[src/rtl/branch_resolve_unit_if.sv]
// branch_resolve_unit_if: execute-stage resolution bus between pipeline and branch_resolve_unit
interface branch_resolve_unit_if #(parameter int XLEN = 32);
    logic            valid_i, stall_i, flush_i;
    logic [XLEN-1:0] pc_i, imm_i, op1_i;
    logic [6:0]      opcode_i;
    logic [2:0]      func3_i;
    logic [4:0]      rd_i, rs1_i;
    logic            lt_i, ltu_i, zero_i;
    logic            pred_taken_i;
    logic [XLEN-1:0] pred_target_i;
    logic            redirect_o;
    logic [XLEN-1:0] redirect_pc_o;
    logic            btb_upd_o, btb_taken_o;
    logic [XLEN-1:0] btb_pc_o, btb_target_o;
    logic [XLEN-1:0] ras_top_o;
    logic            ras_valid_o;
    logic [31:0]     perf_branches_o, perf_mispredicts_o;
    modport master (
        output valid_i, stall_i, flush_i, pc_i, imm_i, op1_i, opcode_i, func3_i, rd_i, rs1_i,
               lt_i, ltu_i, zero_i, pred_taken_i, pred_target_i,
        input  redirect_o, redirect_pc_o, btb_upd_o, btb_taken_o, btb_pc_o, btb_target_o,
               ras_top_o, ras_valid_o, perf_branches_o, perf_mispredicts_o
    );
    modport slave (
        input  valid_i, stall_i, flush_i, pc_i, imm_i, op1_i, opcode_i, func3_i, rd_i, rs1_i,
               lt_i, ltu_i, zero_i, pred_taken_i, pred_target_i,
        output redirect_o, redirect_pc_o, btb_upd_o, btb_taken_o, btb_pc_o, btb_target_o,
               ras_top_o, ras_valid_o, perf_branches_o, perf_mispredicts_o
    );
endinterface

[src/rtl/branch_resolve_unit.sv]
// branch_resolve_unit: resolves B/JAL/JALR, registers redirect + BTB update, maintains a return-address stack.
// Define BRU_PERF_EN to build the branch/mispredict counters; otherwise they read 0.
module branch_resolve_unit #(
    parameter int XLEN      = 32,
    parameter int RAS_DEPTH = 4
) (
    input logic                  clk,
    input logic                  rst_n,
    branch_resolve_unit_if.slave bus
);
    localparam int PW = $clog2(RAS_DEPTH);
    localparam logic [PW:0] FULL = (PW+1)'(RAS_DEPTH);
    logic            squash_q, ev, is_jal, is_jalr, is_br, is_cf, cond, br_taken, taken, mispred;
    logic            rd_link, rs1_link, push, pop, pop_ok;
    logic [XLEN-1:0] target, link_pc;
    logic [PW-1:0]   sp_q, sp_base;
    logic [PW:0]     cnt_q, cnt_base;
    logic [XLEN-1:0] ras_q [RAS_DEPTH];

    always_comb begin
        ev       = bus.valid_i & ~bus.flush_i & ~squash_q & ~bus.stall_i;
        is_jal   = bus.opcode_i == 7'b1101111;
        is_jalr  = bus.opcode_i == 7'b1100111;
        is_br    = bus.opcode_i == 7'b1100011;
        is_cf    = is_jal | is_jalr | is_br;
        cond     = bus.func3_i[2:1] == 2'b00 ? bus.zero_i : bus.func3_i[2:1] == 2'b10 ? bus.lt_i : bus.ltu_i;
        br_taken = (bus.func3_i[2:1] != 2'b01) & (cond ^ bus.func3_i[0]);
        taken    = is_jal | is_jalr | (is_br & br_taken);
        target   = is_jalr ? (bus.op1_i + bus.imm_i) & ~XLEN'(1) : bus.pc_i + bus.imm_i;
        link_pc  = bus.pc_i + XLEN'(4);
        mispred  = is_cf & ((taken != bus.pred_taken_i) |
                   (taken & bus.pred_taken_i & (target != bus.pred_target_i)));
        rd_link  = (bus.rd_i == 5'd1) | (bus.rd_i == 5'd5);
        rs1_link = (bus.rs1_i == 5'd1) | (bus.rs1_i == 5'd5);
        push     = ev & (is_jal | is_jalr) & rd_link;
        pop      = ev & is_jalr & rs1_link & (~rd_link | (bus.rd_i != bus.rs1_i));
        // a pop on an empty stack is dropped; a following push then lands on the current slot
        pop_ok   = pop & (cnt_q != '0);
        sp_base  = pop_ok ? sp_q - PW'(1) : sp_q;
        cnt_base = pop_ok ? cnt_q - (PW+1)'(1) : cnt_q;
    end

    always_ff @(posedge clk or negedge rst_n) begin
        if (!rst_n) begin
            bus.redirect_o    <= 1'b0;
            bus.redirect_pc_o <= '0;
            bus.btb_upd_o     <= 1'b0;
            bus.btb_taken_o   <= 1'b0;
            bus.btb_pc_o      <= '0;
            bus.btb_target_o  <= '0;
            squash_q          <= 1'b0;
            sp_q              <= '0;
            cnt_q             <= '0;
        end else if (!bus.stall_i) begin
            bus.redirect_o <= ev & mispred;
            squash_q       <= ev & mispred;
            bus.btb_upd_o  <= ev & is_cf;
            if (ev & mispred) bus.redirect_pc_o <= taken ? target : link_pc;
            if (ev & is_cf) begin
                bus.btb_pc_o     <= bus.pc_i;
                bus.btb_target_o <= target;
                bus.btb_taken_o  <= taken;
            end
            sp_q  <= push ? sp_base + PW'(1) : sp_base;
            cnt_q <= push ? (cnt_base == FULL ? FULL : cnt_base + (PW+1)'(1)) : cnt_base;
        end
    end

    always_ff @(posedge clk)
        if (push) ras_q[sp_base] <= link_pc;

    assign bus.ras_valid_o = cnt_q != '0;
    assign bus.ras_top_o   = bus.ras_valid_o ? ras_q[sp_q - PW'(1)] : '0;

`ifdef BRU_PERF_EN
    logic [31:0] branches_q, mispredicts_q;
    always_ff @(posedge clk or negedge rst_n) begin
        if (!rst_n) begin
            branches_q    <= '0;
            mispredicts_q <= '0;
        end else begin
            if (ev & is_cf) branches_q <= branches_q + 32'd1;
            if (ev & mispred) mispredicts_q <= mispredicts_q + 32'd1;
        end
    end
    assign bus.perf_branches_o    = branches_q;
    assign bus.perf_mispredicts_o = mispredicts_q;
`else
    assign bus.perf_branches_o    = '0;
    assign bus.perf_mispredicts_o = '0;
`endif
endmodule

[src/flat_wrapper.sv]
// flat-port wrapper written by rule: the top's interface ports become plain ports
module branch_resolve_unit_flat 
#(
    parameter int XLEN      = 32,
    parameter int RAS_DEPTH = 4
)
  (clk, rst_n, bus_valid_i, bus_stall_i, bus_flush_i, bus_pc_i, bus_imm_i, bus_op1_i, bus_opcode_i, bus_func3_i, bus_rd_i, bus_rs1_i, bus_lt_i, bus_ltu_i, bus_zero_i, bus_pred_taken_i, bus_pred_target_i, bus_redirect_o, bus_redirect_pc_o, bus_btb_upd_o, bus_btb_taken_o, bus_btb_pc_o, bus_btb_target_o, bus_ras_top_o, bus_ras_valid_o, bus_perf_branches_o, bus_perf_mispredicts_o);
  branch_resolve_unit_if #(.XLEN(XLEN)) bus_i ();
  input logic clk;
  input logic rst_n;
  input wire logic [$bits(bus_i.valid_i)-1:0] bus_valid_i;
  input wire logic [$bits(bus_i.stall_i)-1:0] bus_stall_i;
  input wire logic [$bits(bus_i.flush_i)-1:0] bus_flush_i;
  input wire logic [$bits(bus_i.pc_i)-1:0] bus_pc_i;
  input wire logic [$bits(bus_i.imm_i)-1:0] bus_imm_i;
  input wire logic [$bits(bus_i.op1_i)-1:0] bus_op1_i;
  input wire logic [$bits(bus_i.opcode_i)-1:0] bus_opcode_i;
  input wire logic [$bits(bus_i.func3_i)-1:0] bus_func3_i;
  input wire logic [$bits(bus_i.rd_i)-1:0] bus_rd_i;
  input wire logic [$bits(bus_i.rs1_i)-1:0] bus_rs1_i;
  input wire logic [$bits(bus_i.lt_i)-1:0] bus_lt_i;
  input wire logic [$bits(bus_i.ltu_i)-1:0] bus_ltu_i;
  input wire logic [$bits(bus_i.zero_i)-1:0] bus_zero_i;
  input wire logic [$bits(bus_i.pred_taken_i)-1:0] bus_pred_taken_i;
  input wire logic [$bits(bus_i.pred_target_i)-1:0] bus_pred_target_i;
  output wire logic [$bits(bus_i.redirect_o)-1:0] bus_redirect_o;
  output wire logic [$bits(bus_i.redirect_pc_o)-1:0] bus_redirect_pc_o;
  output wire logic [$bits(bus_i.btb_upd_o)-1:0] bus_btb_upd_o;
  output wire logic [$bits(bus_i.btb_taken_o)-1:0] bus_btb_taken_o;
  output wire logic [$bits(bus_i.btb_pc_o)-1:0] bus_btb_pc_o;
  output wire logic [$bits(bus_i.btb_target_o)-1:0] bus_btb_target_o;
  output wire logic [$bits(bus_i.ras_top_o)-1:0] bus_ras_top_o;
  output wire logic [$bits(bus_i.ras_valid_o)-1:0] bus_ras_valid_o;
  output wire logic [$bits(bus_i.perf_branches_o)-1:0] bus_perf_branches_o;
  output wire logic [$bits(bus_i.perf_mispredicts_o)-1:0] bus_perf_mispredicts_o;
  assign bus_i.valid_i = bus_valid_i;
  assign bus_i.stall_i = bus_stall_i;
  assign bus_i.flush_i = bus_flush_i;
  assign bus_i.pc_i = bus_pc_i;
  assign bus_i.imm_i = bus_imm_i;
  assign bus_i.op1_i = bus_op1_i;
  assign bus_i.opcode_i = bus_opcode_i;
  assign bus_i.func3_i = bus_func3_i;
  assign bus_i.rd_i = bus_rd_i;
  assign bus_i.rs1_i = bus_rs1_i;
  assign bus_i.lt_i = bus_lt_i;
  assign bus_i.ltu_i = bus_ltu_i;
  assign bus_i.zero_i = bus_zero_i;
  assign bus_i.pred_taken_i = bus_pred_taken_i;
  assign bus_i.pred_target_i = bus_pred_target_i;
  assign bus_redirect_o = bus_i.redirect_o;
  assign bus_redirect_pc_o = bus_i.redirect_pc_o;
  assign bus_btb_upd_o = bus_i.btb_upd_o;
  assign bus_btb_taken_o = bus_i.btb_taken_o;
  assign bus_btb_pc_o = bus_i.btb_pc_o;
  assign bus_btb_target_o = bus_i.btb_target_o;
  assign bus_ras_top_o = bus_i.ras_top_o;
  assign bus_ras_valid_o = bus_i.ras_valid_o;
  assign bus_perf_branches_o = bus_i.perf_branches_o;
  assign bus_perf_mispredicts_o = bus_i.perf_mispredicts_o;
  branch_resolve_unit #(.XLEN(XLEN), .RAS_DEPTH(RAS_DEPTH)) u_core (.clk(clk), .rst_n(rst_n), .bus(bus_i));
endmodule
[config.mk]
export PLATFORM = ihp-sg13g2
export DESIGN_NAME = branch_resolve_unit_flat
export DESIGN_NICKNAME = d
export VERILOG_FILES = /design/src/rtl/branch_resolve_unit_if.sv /design/src/rtl/branch_resolve_unit.sv /design/src/flat_wrapper.sv
export SDC_FILE = /design/constraint.sdc
export NUM_CORES = 1
export LEC_CHECK = 0
export ABC_AREA = 1
export BUFFER_PORTS_ARGS = -buffer_cell sg13g2_buf_2
export CAP_MARGIN = 25
export CORE_ASPECT_RATIO = 1.25
export CORE_UTILIZATION = 40
export DETAILED_ROUTE_END_ITERATION = 6
export GPL_TIMING_DRIVEN = 0
export MAX_ROUTING_LAYER = Metal4
export PLACE_DENSITY = 0.68
export SYNTH_ARGS = -nofsm -noshare
export SYNTH_HDL_FRONTEND = slang
export SYNTH_SLANG_ARGS = --single-unit
[constraint.sdc]
create_clock -name clk -period 4.7 [get_ports clk]
set_clock_uncertainty 0.1 [all_clocks]
set_input_delay 0.94 -clock clk [delete_from_list [all_inputs] [get_ports clk]]
set_output_delay 0.94 -clock clk [all_outputs]
set_load 0.02 [all_outputs]
==> results of run 1 <==
[per-stage QoR]
stage / setup WS, ps / TNS, ps / std cells / hold WS (ps) / cell area (µm²)
after global routing: -479 / -14990 / 2712 / 197 / 34100
final: -201 / -5900 / 2712 / 184 / 34100
after CTS: -0.179 / -0.179 / 2669 / 186 / 33600
after global placement: -539 / -17090 / 2504 / 176 / 30700
after detailed placement: -803 / -25640 / 2599 / 179 / 31400
after floorplan: 526 / 0 / 2221 / 168 / 28200
[registers in the layout, indices dropped and copies added, names as in the netlist]
signal / cells
u_core.cnt_q: 3
u_core.bus.btb_target_o: 32
u_core.squash_q: 1
u_core.bus.redirect_pc_o: 32
u_core.sp_q: 2
u_core.bus.btb_upd_o: 1
u_core.bus.btb_taken_o: 1
u_core.ras_q: 128
u_core.bus.btb_pc_o: 32
[kinds of logic after synthesis]
family	after synthesis	synth area share
buf+inv	423	0.105
mux	32	0.0217
simple gates	864	0.273
other cells	2	0.000542
flops	232	0.424
compound gates	409	0.139
xor+xnor	69	0.0374
[path summary, 6_finish.rpt]
kind | slack [ps] | endpoint | start
worst max-delay path | -200 | u_core.bus.redirect_pc_o[11] | bus_imm_i[0]
worst min-delay path | 180 | u_core.bus.redirect_pc_o[27] | u_core.bus.redirect_pc_o[27]
worst max register to register | 2410 | u_core.ras_q[3][25] | u_core.squash_q
worst min register to register | 180 | u_core.bus.redirect_pc_o[27] | u_core.bus.redirect_pc_o[27]
max in group asynchronous | 2530 | u_core.bus.redirect_pc_o[24] | rst_n
min in group asynchronous | 1150 | u_core.bus.btb_target_o[18] | rst_n
[cell type report]
cell class / count / share of cell area
sequential: 232 / 0.333
clock buffer: 41 / 0.0545
tie: 192 / 0.0409
buffer: 158 / 0.0402
multi-input combinational: 1374 / 0.371
inverter: 264 / 0.0422
timing repair buffer: 451 / 0.118
[layout by cell type (no fill, tap or decap), drive strengths merged]
cell type and n:
xor2 19, o21ai 285, nand4 2, inv 264, xnor2 50, dfrbpq 232
a21oi 123, and3 1, nand2 589, nor4 4, tiehi 128, tielo 64
mux2 32, nand2b 35, or4 1, a21o 1, nand3 113, buf 650
nor3 13, nand3b 28, nor2 78
[per-layer routing]
metal,track usage,wire [µm]
Metal3,0.174,33000
Metal2,0.265,38100
Metal5,-,0
Metal4,0.00172,2830
[power breakdown]
group / total (mW) / switching, mW / internal [mW]
registers: 2.77 / 0.0219 / 2.75
clock network: 1.91 / 0.642 / 1.27
logic: 0.580 / 0.360 / 0.220
[worst min-delay path: cells and delay by family (launching register included)]
family        cells  cell delay (ps)
flops             1              180
simple gates      2               70
[timing repair]
action,4_1_cts,5_1_grt
gates resized for setup,19,22
setup buffers,29,44
pin swaps,6,27
endpoints found under the setup margin,33,47
hold buffers,0,0
==> results.yml, run 1 <==
floorplanning:
  tap_cells: 0
  die_x_um: 267
  die_h_um: 324
  rows: 76
  die_area_um2: 86500
  start_util: 0.404
  io_pins: 353
  core-area_um2: 66300
grt:
  antenna_found_initial: 0
  grt_overflow_total: 0
  track_usage: 0.149
  grt_max_degree: 9
  grt_pass1_wl_um: 108000
  grt_pass1_vias: 15000
synth:
  synth_top_area_frac: 0.424
  synthTopCellsByCount: "nand2_1 (461), o21ai_1 (285), inv_1 (263)"
  yosys-top-cells-area: "dfrbpq_1 (42%), nand2_1 (12%), o21ai_1 (9.6%), inv_1 (5.3%), nand2_2 (5.2%)"
  syn_inst: 2031
  avgSynthCellArea_um2: 13.2
  synth_cell_type_count: 30
  synth.cell_area_um2: 26800
  yosysMostFrequentCell: "nand2_1"
  ys.flop_type: "dfrbpq_1"
  ys_ff_latch: 232
  seq_area_frac_synth: 0.424
  synth_top_area_cell: "dfrbpq_1"
  synth-warning-count: 1
cts:
  clockRootBuffer: "buf_16"
  clk_latency_ps: 260
  cts_buffers: 38
  cts.sinks: 232
  cts.htree.levels: 3
  clk_pin_slew_ps: 30
  clock_path_buffers: 3
  tritoncts: "built"
cells_and_area:
  area_growth_pct: 27.2
  multi_input_area_um2: 12700
  n_fill_cell: 3914
  regArea_um2: 11400
  nets: 2868
  post-route-util: 0.514
  drive_gt1_frac: 0.190
  antenna_cells: 0
sta:
  hold_viol: 0
  rsz0062_at_grt: "true"
  min_period_over_period: 1.04
  drv_fanout: 0
  min_period_ps: 4900
  setup_slack_ps: -201
  drv_slew: 0
  fmax_ghz: 0.204
  timing.slew.headroom: 0.833
  worstMarginPinSlew_ps: 419
  finalSetupViolCount: 33
detailed_routing:
  drt-total-wl_um: 73900
  route.detailed.drc: 0
  ant_nets: 0
  via_count: 15100
  dr.pass1.iters: 5
  dr.first_iter.drc_count: 940
  vias_per_cell: 5.58
  wl_per_cell_um: 27.3
setup_path:
  crit_cells: 46
  crit_family: "simple AND/OR/NAND/NOR gates"
  critical_path_peak_fanout: 8
  worst-r2r-cell-count: 15
  critPathArrivalTime_ps: 4940
  cp.buffers_inverters: 7
  crit_top_cell: "nand2_2"
  crit_required_ps: 4740
  start_kind: "input port"
  end_kind: "flip-flop"
  slowest_delay_ps: 160
  crit_type: "in -> reg"
  crit_slowest_cell: "o21ai_1"
flow_run:
  maxCapViolCount: 0
status:
  violations: "setup timing"
  outcome: "finished, violations left"
power:
  p_total_mw: 5.26
  powerDensity_nw_per_um2: 154
  peakVddDrop_v: 0.00412
  p_leak_nw: 2200
min_path:
  holdPathStages: 2
  timing.hold.worst.class: "reg -> reg"
placed_design:
  post-dp-hpwl_um: 60700
  io_buffers: 283
  finalWeightedCongestion: 0.757
Note: power is estimated with default switching activity, not from simulation.
==> inputs of run 2 (changes only) <==
--- a/config.mk
+++ b/config.mk
@@ -9,11 +9,11 @@
 export BUFFER_PORTS_ARGS = -buffer_cell sg13g2_buf_2
 export CAP_MARGIN = 25
 export CORE_ASPECT_RATIO = 1.25
-export CORE_UTILIZATION = 40
+export CORE_UTILIZATION = 45
 export DETAILED_ROUTE_END_ITERATION = 6
 export GPL_TIMING_DRIVEN = 0
 export MAX_ROUTING_LAYER = Metal4
-export PLACE_DENSITY = 0.68
+export PLACE_DENSITY = 0.77
 export SYNTH_ARGS = -nofsm -noshare
 export SYNTH_HDL_FRONTEND = slang
 export SYNTH_SLANG_ARGS = --single-unit
==> constraint.sdc (replaced) <==
create_clock -name clk -period 4.2 [get_ports clk]
set_clock_uncertainty 0.1 [all_clocks]
set_input_delay 0.84 -clock clk [delete_from_list [all_inputs] [get_ports clk]]
set_output_delay 0.84 -clock clk [all_outputs]
set_load 0.02 [all_outputs]
==> results.yml, run 2 (synthesis results as in run 1) <==
floorplanning:
  start_util: 0.458
  core-area_um2: 58500
  io_pins: 353
  die_h_um: 308
  tap_cells: 0
  rows: 71
  die_x_um: 253
  die_area_um2: 78000
detailed_routing:
  drt-total-wl_um: 74600
  metal4_wirelength_um: 4320
  ant_nets: 0
  vias_per_cell: 5.61
  wl_per_cell_um: 26.6
  metal3_length_um: 32000
  via_count: 15700
  dr.pass1.iters: 5
  route.detailed.drc: 0
  wl_metal2_um: 38300
  dr.first_iter.drc_count: 1254
grt:
  grt_overflow_total: 0
  grt_pass1_wl_um: 110000
  antenna_found_initial: 0
  use_metal2: 0.313
  use_metal3: 0.186
  metal4_usage: 0.00517
  grt_pass1_vias: 15400
  grt_max_degree: 9
  top_usage_layer: "Metal2"
  track_usage: 0.170
cells_and_area:
  regArea_um2: 11400
  multi_input_area_um2: 12800
  antenna_cells: 0
  largest_reg_flops: 128
  stdcell_area_um2: 35100
  area_growth_pct: 31.0
  n_fill_cell: 3181
  regMostFlops: "u_core.ras_q"
  nets: 2961
  instances_no_fill: 2805
  drive_gt1_frac: 0.199
  final_cell_mix: "nand2_1 (443), buf_1 (386), o21ai_1 (285), buf_2 (285), inv_1 (245)"
  final_common_cell: "nand2_1"
sta:
  worstMarginPinSlew_ps: 416
  finalSetupViolCount: 33
  rsz0062_at_grt: "true"
  min_period_over_period: 1.09
  timing.slew.headroom: 0.834
  hold_viol: 0
  drv_fanout: 0
  min_period_ps: 4570
  setup_slack_ps: -371
  fmax_ghz: 0.219
  hold_ws_ps: 185
  drv_slew: 0
setup_path:
  crit_required_ps: 4280
  critical_path_peak_fanout: 8
  critPathArrivalTime_ps: 4650
  crit_slowest_cell: "o21ai_1"
  end_kind: "flip-flop"
  crit_top_cell: "nand2_2"
  slowest_delay_ps: 150
  crit_type: "in -> reg"
  start_kind: "input port"
placed_design:
  finalWeightedCongestion: 0.753
  io_buffers: 283
  dp.cells: 2599
  dpl_cell_area_um2: 31400
  post-dp-hpwl_um: 59800
power:
  peakVddDrop_v: 0.00583
  powerDensity_nw_per_um2: 163
  p_leak_nw: 1670
  p_total_mw: 5.72
min_path:
  timing.hold.worst.class: "reg -> reg"
cts:
  clk_latency_ps: 300
  postCtsHoldBufs: 0
  tritoncts: "built"
  cts.sinks: 232
  clockRootBuffer: "buf_8"
  clock_path_buffers: 3
  clk_pin_slew_ps: 30
  cts.htree.levels: 3
  cts_buffers: 38
flow_run:
  maxCapViolCount: 0
status:
  outcome: "finished, violations left"
  violations: "setup timing"
## run 2: timing repair
action                     CTS  global route
setup buffers              125            62
setup endpoints to repair   50            64
pin swaps                   31            59
resized for setup           56            53
## run 2: worst paths after layout
| kind | from | to | slack (ps) | cells after the start |
|---|---|---|---|---|
| setup / recovery | bus_op1_i[0] | u_core.bus.redirect_pc_o[28] | -370 | 46 |
| hold reg to reg | u_core.bus.redirect_pc_o[18] | u_core.bus.redirect_pc_o[18] | 190 | 2 |
| setup reg to reg | u_core.squash_q | u_core.ras_q[3][30] | 1720 | 16 |
| max in group asynchronous | rst_n | u_core.bus.btb_pc_o[0] | 2130 | 6 |
| hold / removal | u_core.bus.redirect_pc_o[18] | u_core.bus.redirect_pc_o[18] | 190 | 2 |
| min in group asynchronous | rst_n | u_core.cnt_q[2] | 920 | 2 |
## run 2: final cells by class
cell class                 count  share of cell area
buffer                       159              0.0414
clock buffer                  41              0.0474
inverter                     264              0.0422
multi-input combinational   1374               0.363
sequential                   232               0.324
tie                          192              0.0397
timing repair buffer         543               0.143
## run 2: report_power, final
part / total (mW) / internal [mW] / switching (mW)
Combinational: 0.684 / 0.272 / 0.411
Clock: 1.94 / 1.26 / 0.678
Sequential: 3.10 / 3.08 / 0.0246
## run 2: through the flow
| stage | utilization | setup WS (ps) | TNS [ps] |
|---|---|---|---|
| 2_1_floorplan | - | 126 | 0 |
| 3_3_place_gp | 0.526 | -1120 | -38860 |
| 3_5_place_dp | 0.538 | -1430 | -55850 |
| 4_1_cts | 0.588 | -225 | -6830 |
| 5_1_grt | 0.601 | -742 | -24440 |
| 6_report | 0.601 | -371 | -11640 |
## run 2: worst max-delay path, delay by kind of cell
kind | cells | cell delay [ps]
and+or+nand+nor | 36 | 2950
xor gates and xnor gates | 1 | 100
buffers and inverters | 7 | 550
AOI/OAI and AO/OA | 2 | 220
## run 2: per-layer routing
metal,vias to the layer above,part of all wire
Metal5,-,0
Metal4,0,0.058
Metal2,7152,0.51
Metal1,7927,-
Metal3,666,0.43
==> inputs of run 3 (changes only) <==
--- a/config.mk
+++ b/config.mk
@@ -9,11 +9,12 @@
 export BUFFER_PORTS_ARGS = -buffer_cell sg13g2_buf_2
 export CAP_MARGIN = 25
 export CORE_ASPECT_RATIO = 1.25
+export CORE_MARGIN = 25
 export CORE_UTILIZATION = 45
 export DETAILED_ROUTE_END_ITERATION = 6
 export GPL_TIMING_DRIVEN = 0
 export MAX_ROUTING_LAYER = Metal4
-export PLACE_DENSITY = 0.77
+export PLACE_DENSITY = 0.69
 export SYNTH_ARGS = -nofsm -noshare
 export SYNTH_HDL_FRONTEND = slang
 export SYNTH_SLANG_ARGS = --single-unit
==> results.yml, run 3 (synthesis results as in run 1) <==
status:
  outcome: "finished, violations left"
  violations: "setup timing"
setup_path:
  crit_required_ps: 4280
  start_kind: "input port"
  r2r_slack_ps: 1840
  crit_cells: 45
  end_kind: "flip-flop"
  critPathArrivalTime_ps: 4640
  crit_top_cell: "nand2_2"
  crit_family: "simple AND/OR/NAND/NOR gates"
  crit_slowest_cell: "o21ai_1"
  slowest_delay_ps: 160
  cp.buffers_inverters: 6
  r2r-start: "u_core.squash_q"
  reg2reg_to: "u_core.ras_q[3][6]"
  cp-startpoint: "bus_imm_i[0]"
  critical_path_peak_fanout: 8
  crit_type: "in -> reg"
  endpoint: "u_core.bus.redirect_pc_o[30]"
  worst-r2r-cell-count: 16
cts:
  cts_buffers: 38
  cts.htree.levels: 3
  clockRootBuffer: "buf_8"
  clk_pin_slew_ps: 30
  clock_path_buffers: 3
  tritoncts: "built"
  postCtsHoldBufs: 0
  cts.sinks: 232
  clk_latency_ps: 300
cells_and_area:
  final_cell_mix: "nand2_1 (451), buf_1 (396), buf_2 (290)"
  area_growth_pct: 30.1
  antenna_cells: 0
  n_fill_cell: 3300
  nets: 2968
  regMostFlops: "u_core.ras_q"
  regArea_um2: 11400
  multi_input_area_um2: 12700
  largest_reg_flops: 128
  drive_gt1_frac: 0.193
  stdcell_area_um2: 34900
  final_common_cell: "nand2_1"
sta:
  min_period_over_period: 1.09
  min_period_ps: 4570
  hold_ws_ps: 185
  rsz0062_at_grt: "true"
  fmax_ghz: 0.219
  hold_viol: 0
  setup_slack_ps: -367
  finalSetupViolCount: 33
  drv_fanout: 0
  worstMarginPinSlew_ps: 481
  drv_slew: 0
  tns_ps: -11290
  timing.slew.headroom: 0.808
floorplanning:
  die_h_um: 323
  core-area_um2: 58400
  tap_cells: 0
  start_util: 0.459
  rows: 71
  die_area_um2: 86600
  io_pins: 353
  die_x_um: 268
detailed_routing:
  route.detailed.drc: 0
  drt-total-wl_um: 76600
  via_count: 15500
  dr.pass1.iters: 5
  ant_nets: 0
  vias_per_cell: 5.51
  dr.first_iter.drc_count: 947
  wl_per_cell_um: 27.3
placed_design:
  dpl_cell_area_um2: 31400
  io_buffers: 283
  post-dp-hpwl_um: 62300
  finalWeightedCongestion: 0.756
min_path:
  timing.hold.worst.class: "reg -> reg"
  min-delay-start: "u_core.bus.redirect_pc_o[21]"
  holdPathStages: 2
grt:
  grt_overflow_total: 0
  track_usage: 0.157
  antenna_found_initial: 0
  grt_max_degree: 9
  grt_pass1_vias: 15700
  grt_pass1_wl_um: 112000
flow_run:
  maxCapViolCount: 0
power:
  p_total_mw: 5.76
  peakVddDrop_v: 0.00473
  powerDensity_nw_per_um2: 165
  p_leak_nw: 1650
-- run 3: repair_timing --
action | CTS | global route
endpoints found under the setup margin | 64 | 90
resized for setup | 42 | 36
setup buffers | 135 | 59
pin swaps | 33 | 47
-- run 3: worst min-delay path by stage --
| stage | endpoint | slack [ps] |
|---|---|---|
| 3_5_place_dp | u_core.bus.redirect_pc_o[21] | 180 |
| 2_1_floorplan | u_core.ras_q[1][0] | 170 |
| 4_1_cts | u_core.bus.redirect_pc_o[21] | 180 |
| 3_3_place_gp | u_core.bus.redirect_pc_o[21] | 180 |
| 5_1_grt | u_core.ras_q[2][7] | 200 |
| 6_report | u_core.bus.redirect_pc_o[21] | 190 |
-- run 3: routing by layer --
metal,up-vias,wire [µm],share of wire,GRT usage
Metal1,7938,-,-,-
Metal2,7083,38300,0.50,0.274
Metal3,472,34800,0.45,0.184
Metal4,0,3590,0.047,0.00465
Metal5,-,0,0,-
-- run 3: stage by stage --
stage,cells,setup slack (ps),utilization
after global placement,2504,-936,0.527
final,2812,-367,0.598
after global routing,2812,-696,0.598
after detailed placement,2600,-1240,0.539
after floorplan,2221,126,-
after CTS,2772,-245,0.589
-- run 3: worst reg2reg max path, stage delays in order (launching register included) --
cell and delay (ps):
dfrbpq_1 180, nor2_1 60, and3_1 210, inv_1 100, nor3_1 90, nand3_1 150, inv_1 70, nand2_1 90
nand2_1 110, inv_1 70, nor3_1 130, buf_1 140, buf_1 190, buf_1 150, buf_1 210, nor2_1 70
a21oi_1 80
-- run 3: power by group --
group	switching [mW]	internal [mW]	total (mW)
Combinational	0.428	0.279	0.706
Sequential	0.0247	3.08	3.10
Clock	0.686	1.26	1.95
-- run 3: final cells by class --
cell class,count,area share
inverters,264,0.0421
clock buffers,41,0.0477
repair buffers,551,0.140
tie cells,192,0.0399
plain buffers,158,0.0399
flip-flops and latches,232,0.326
multi-input cells,1374,0.364
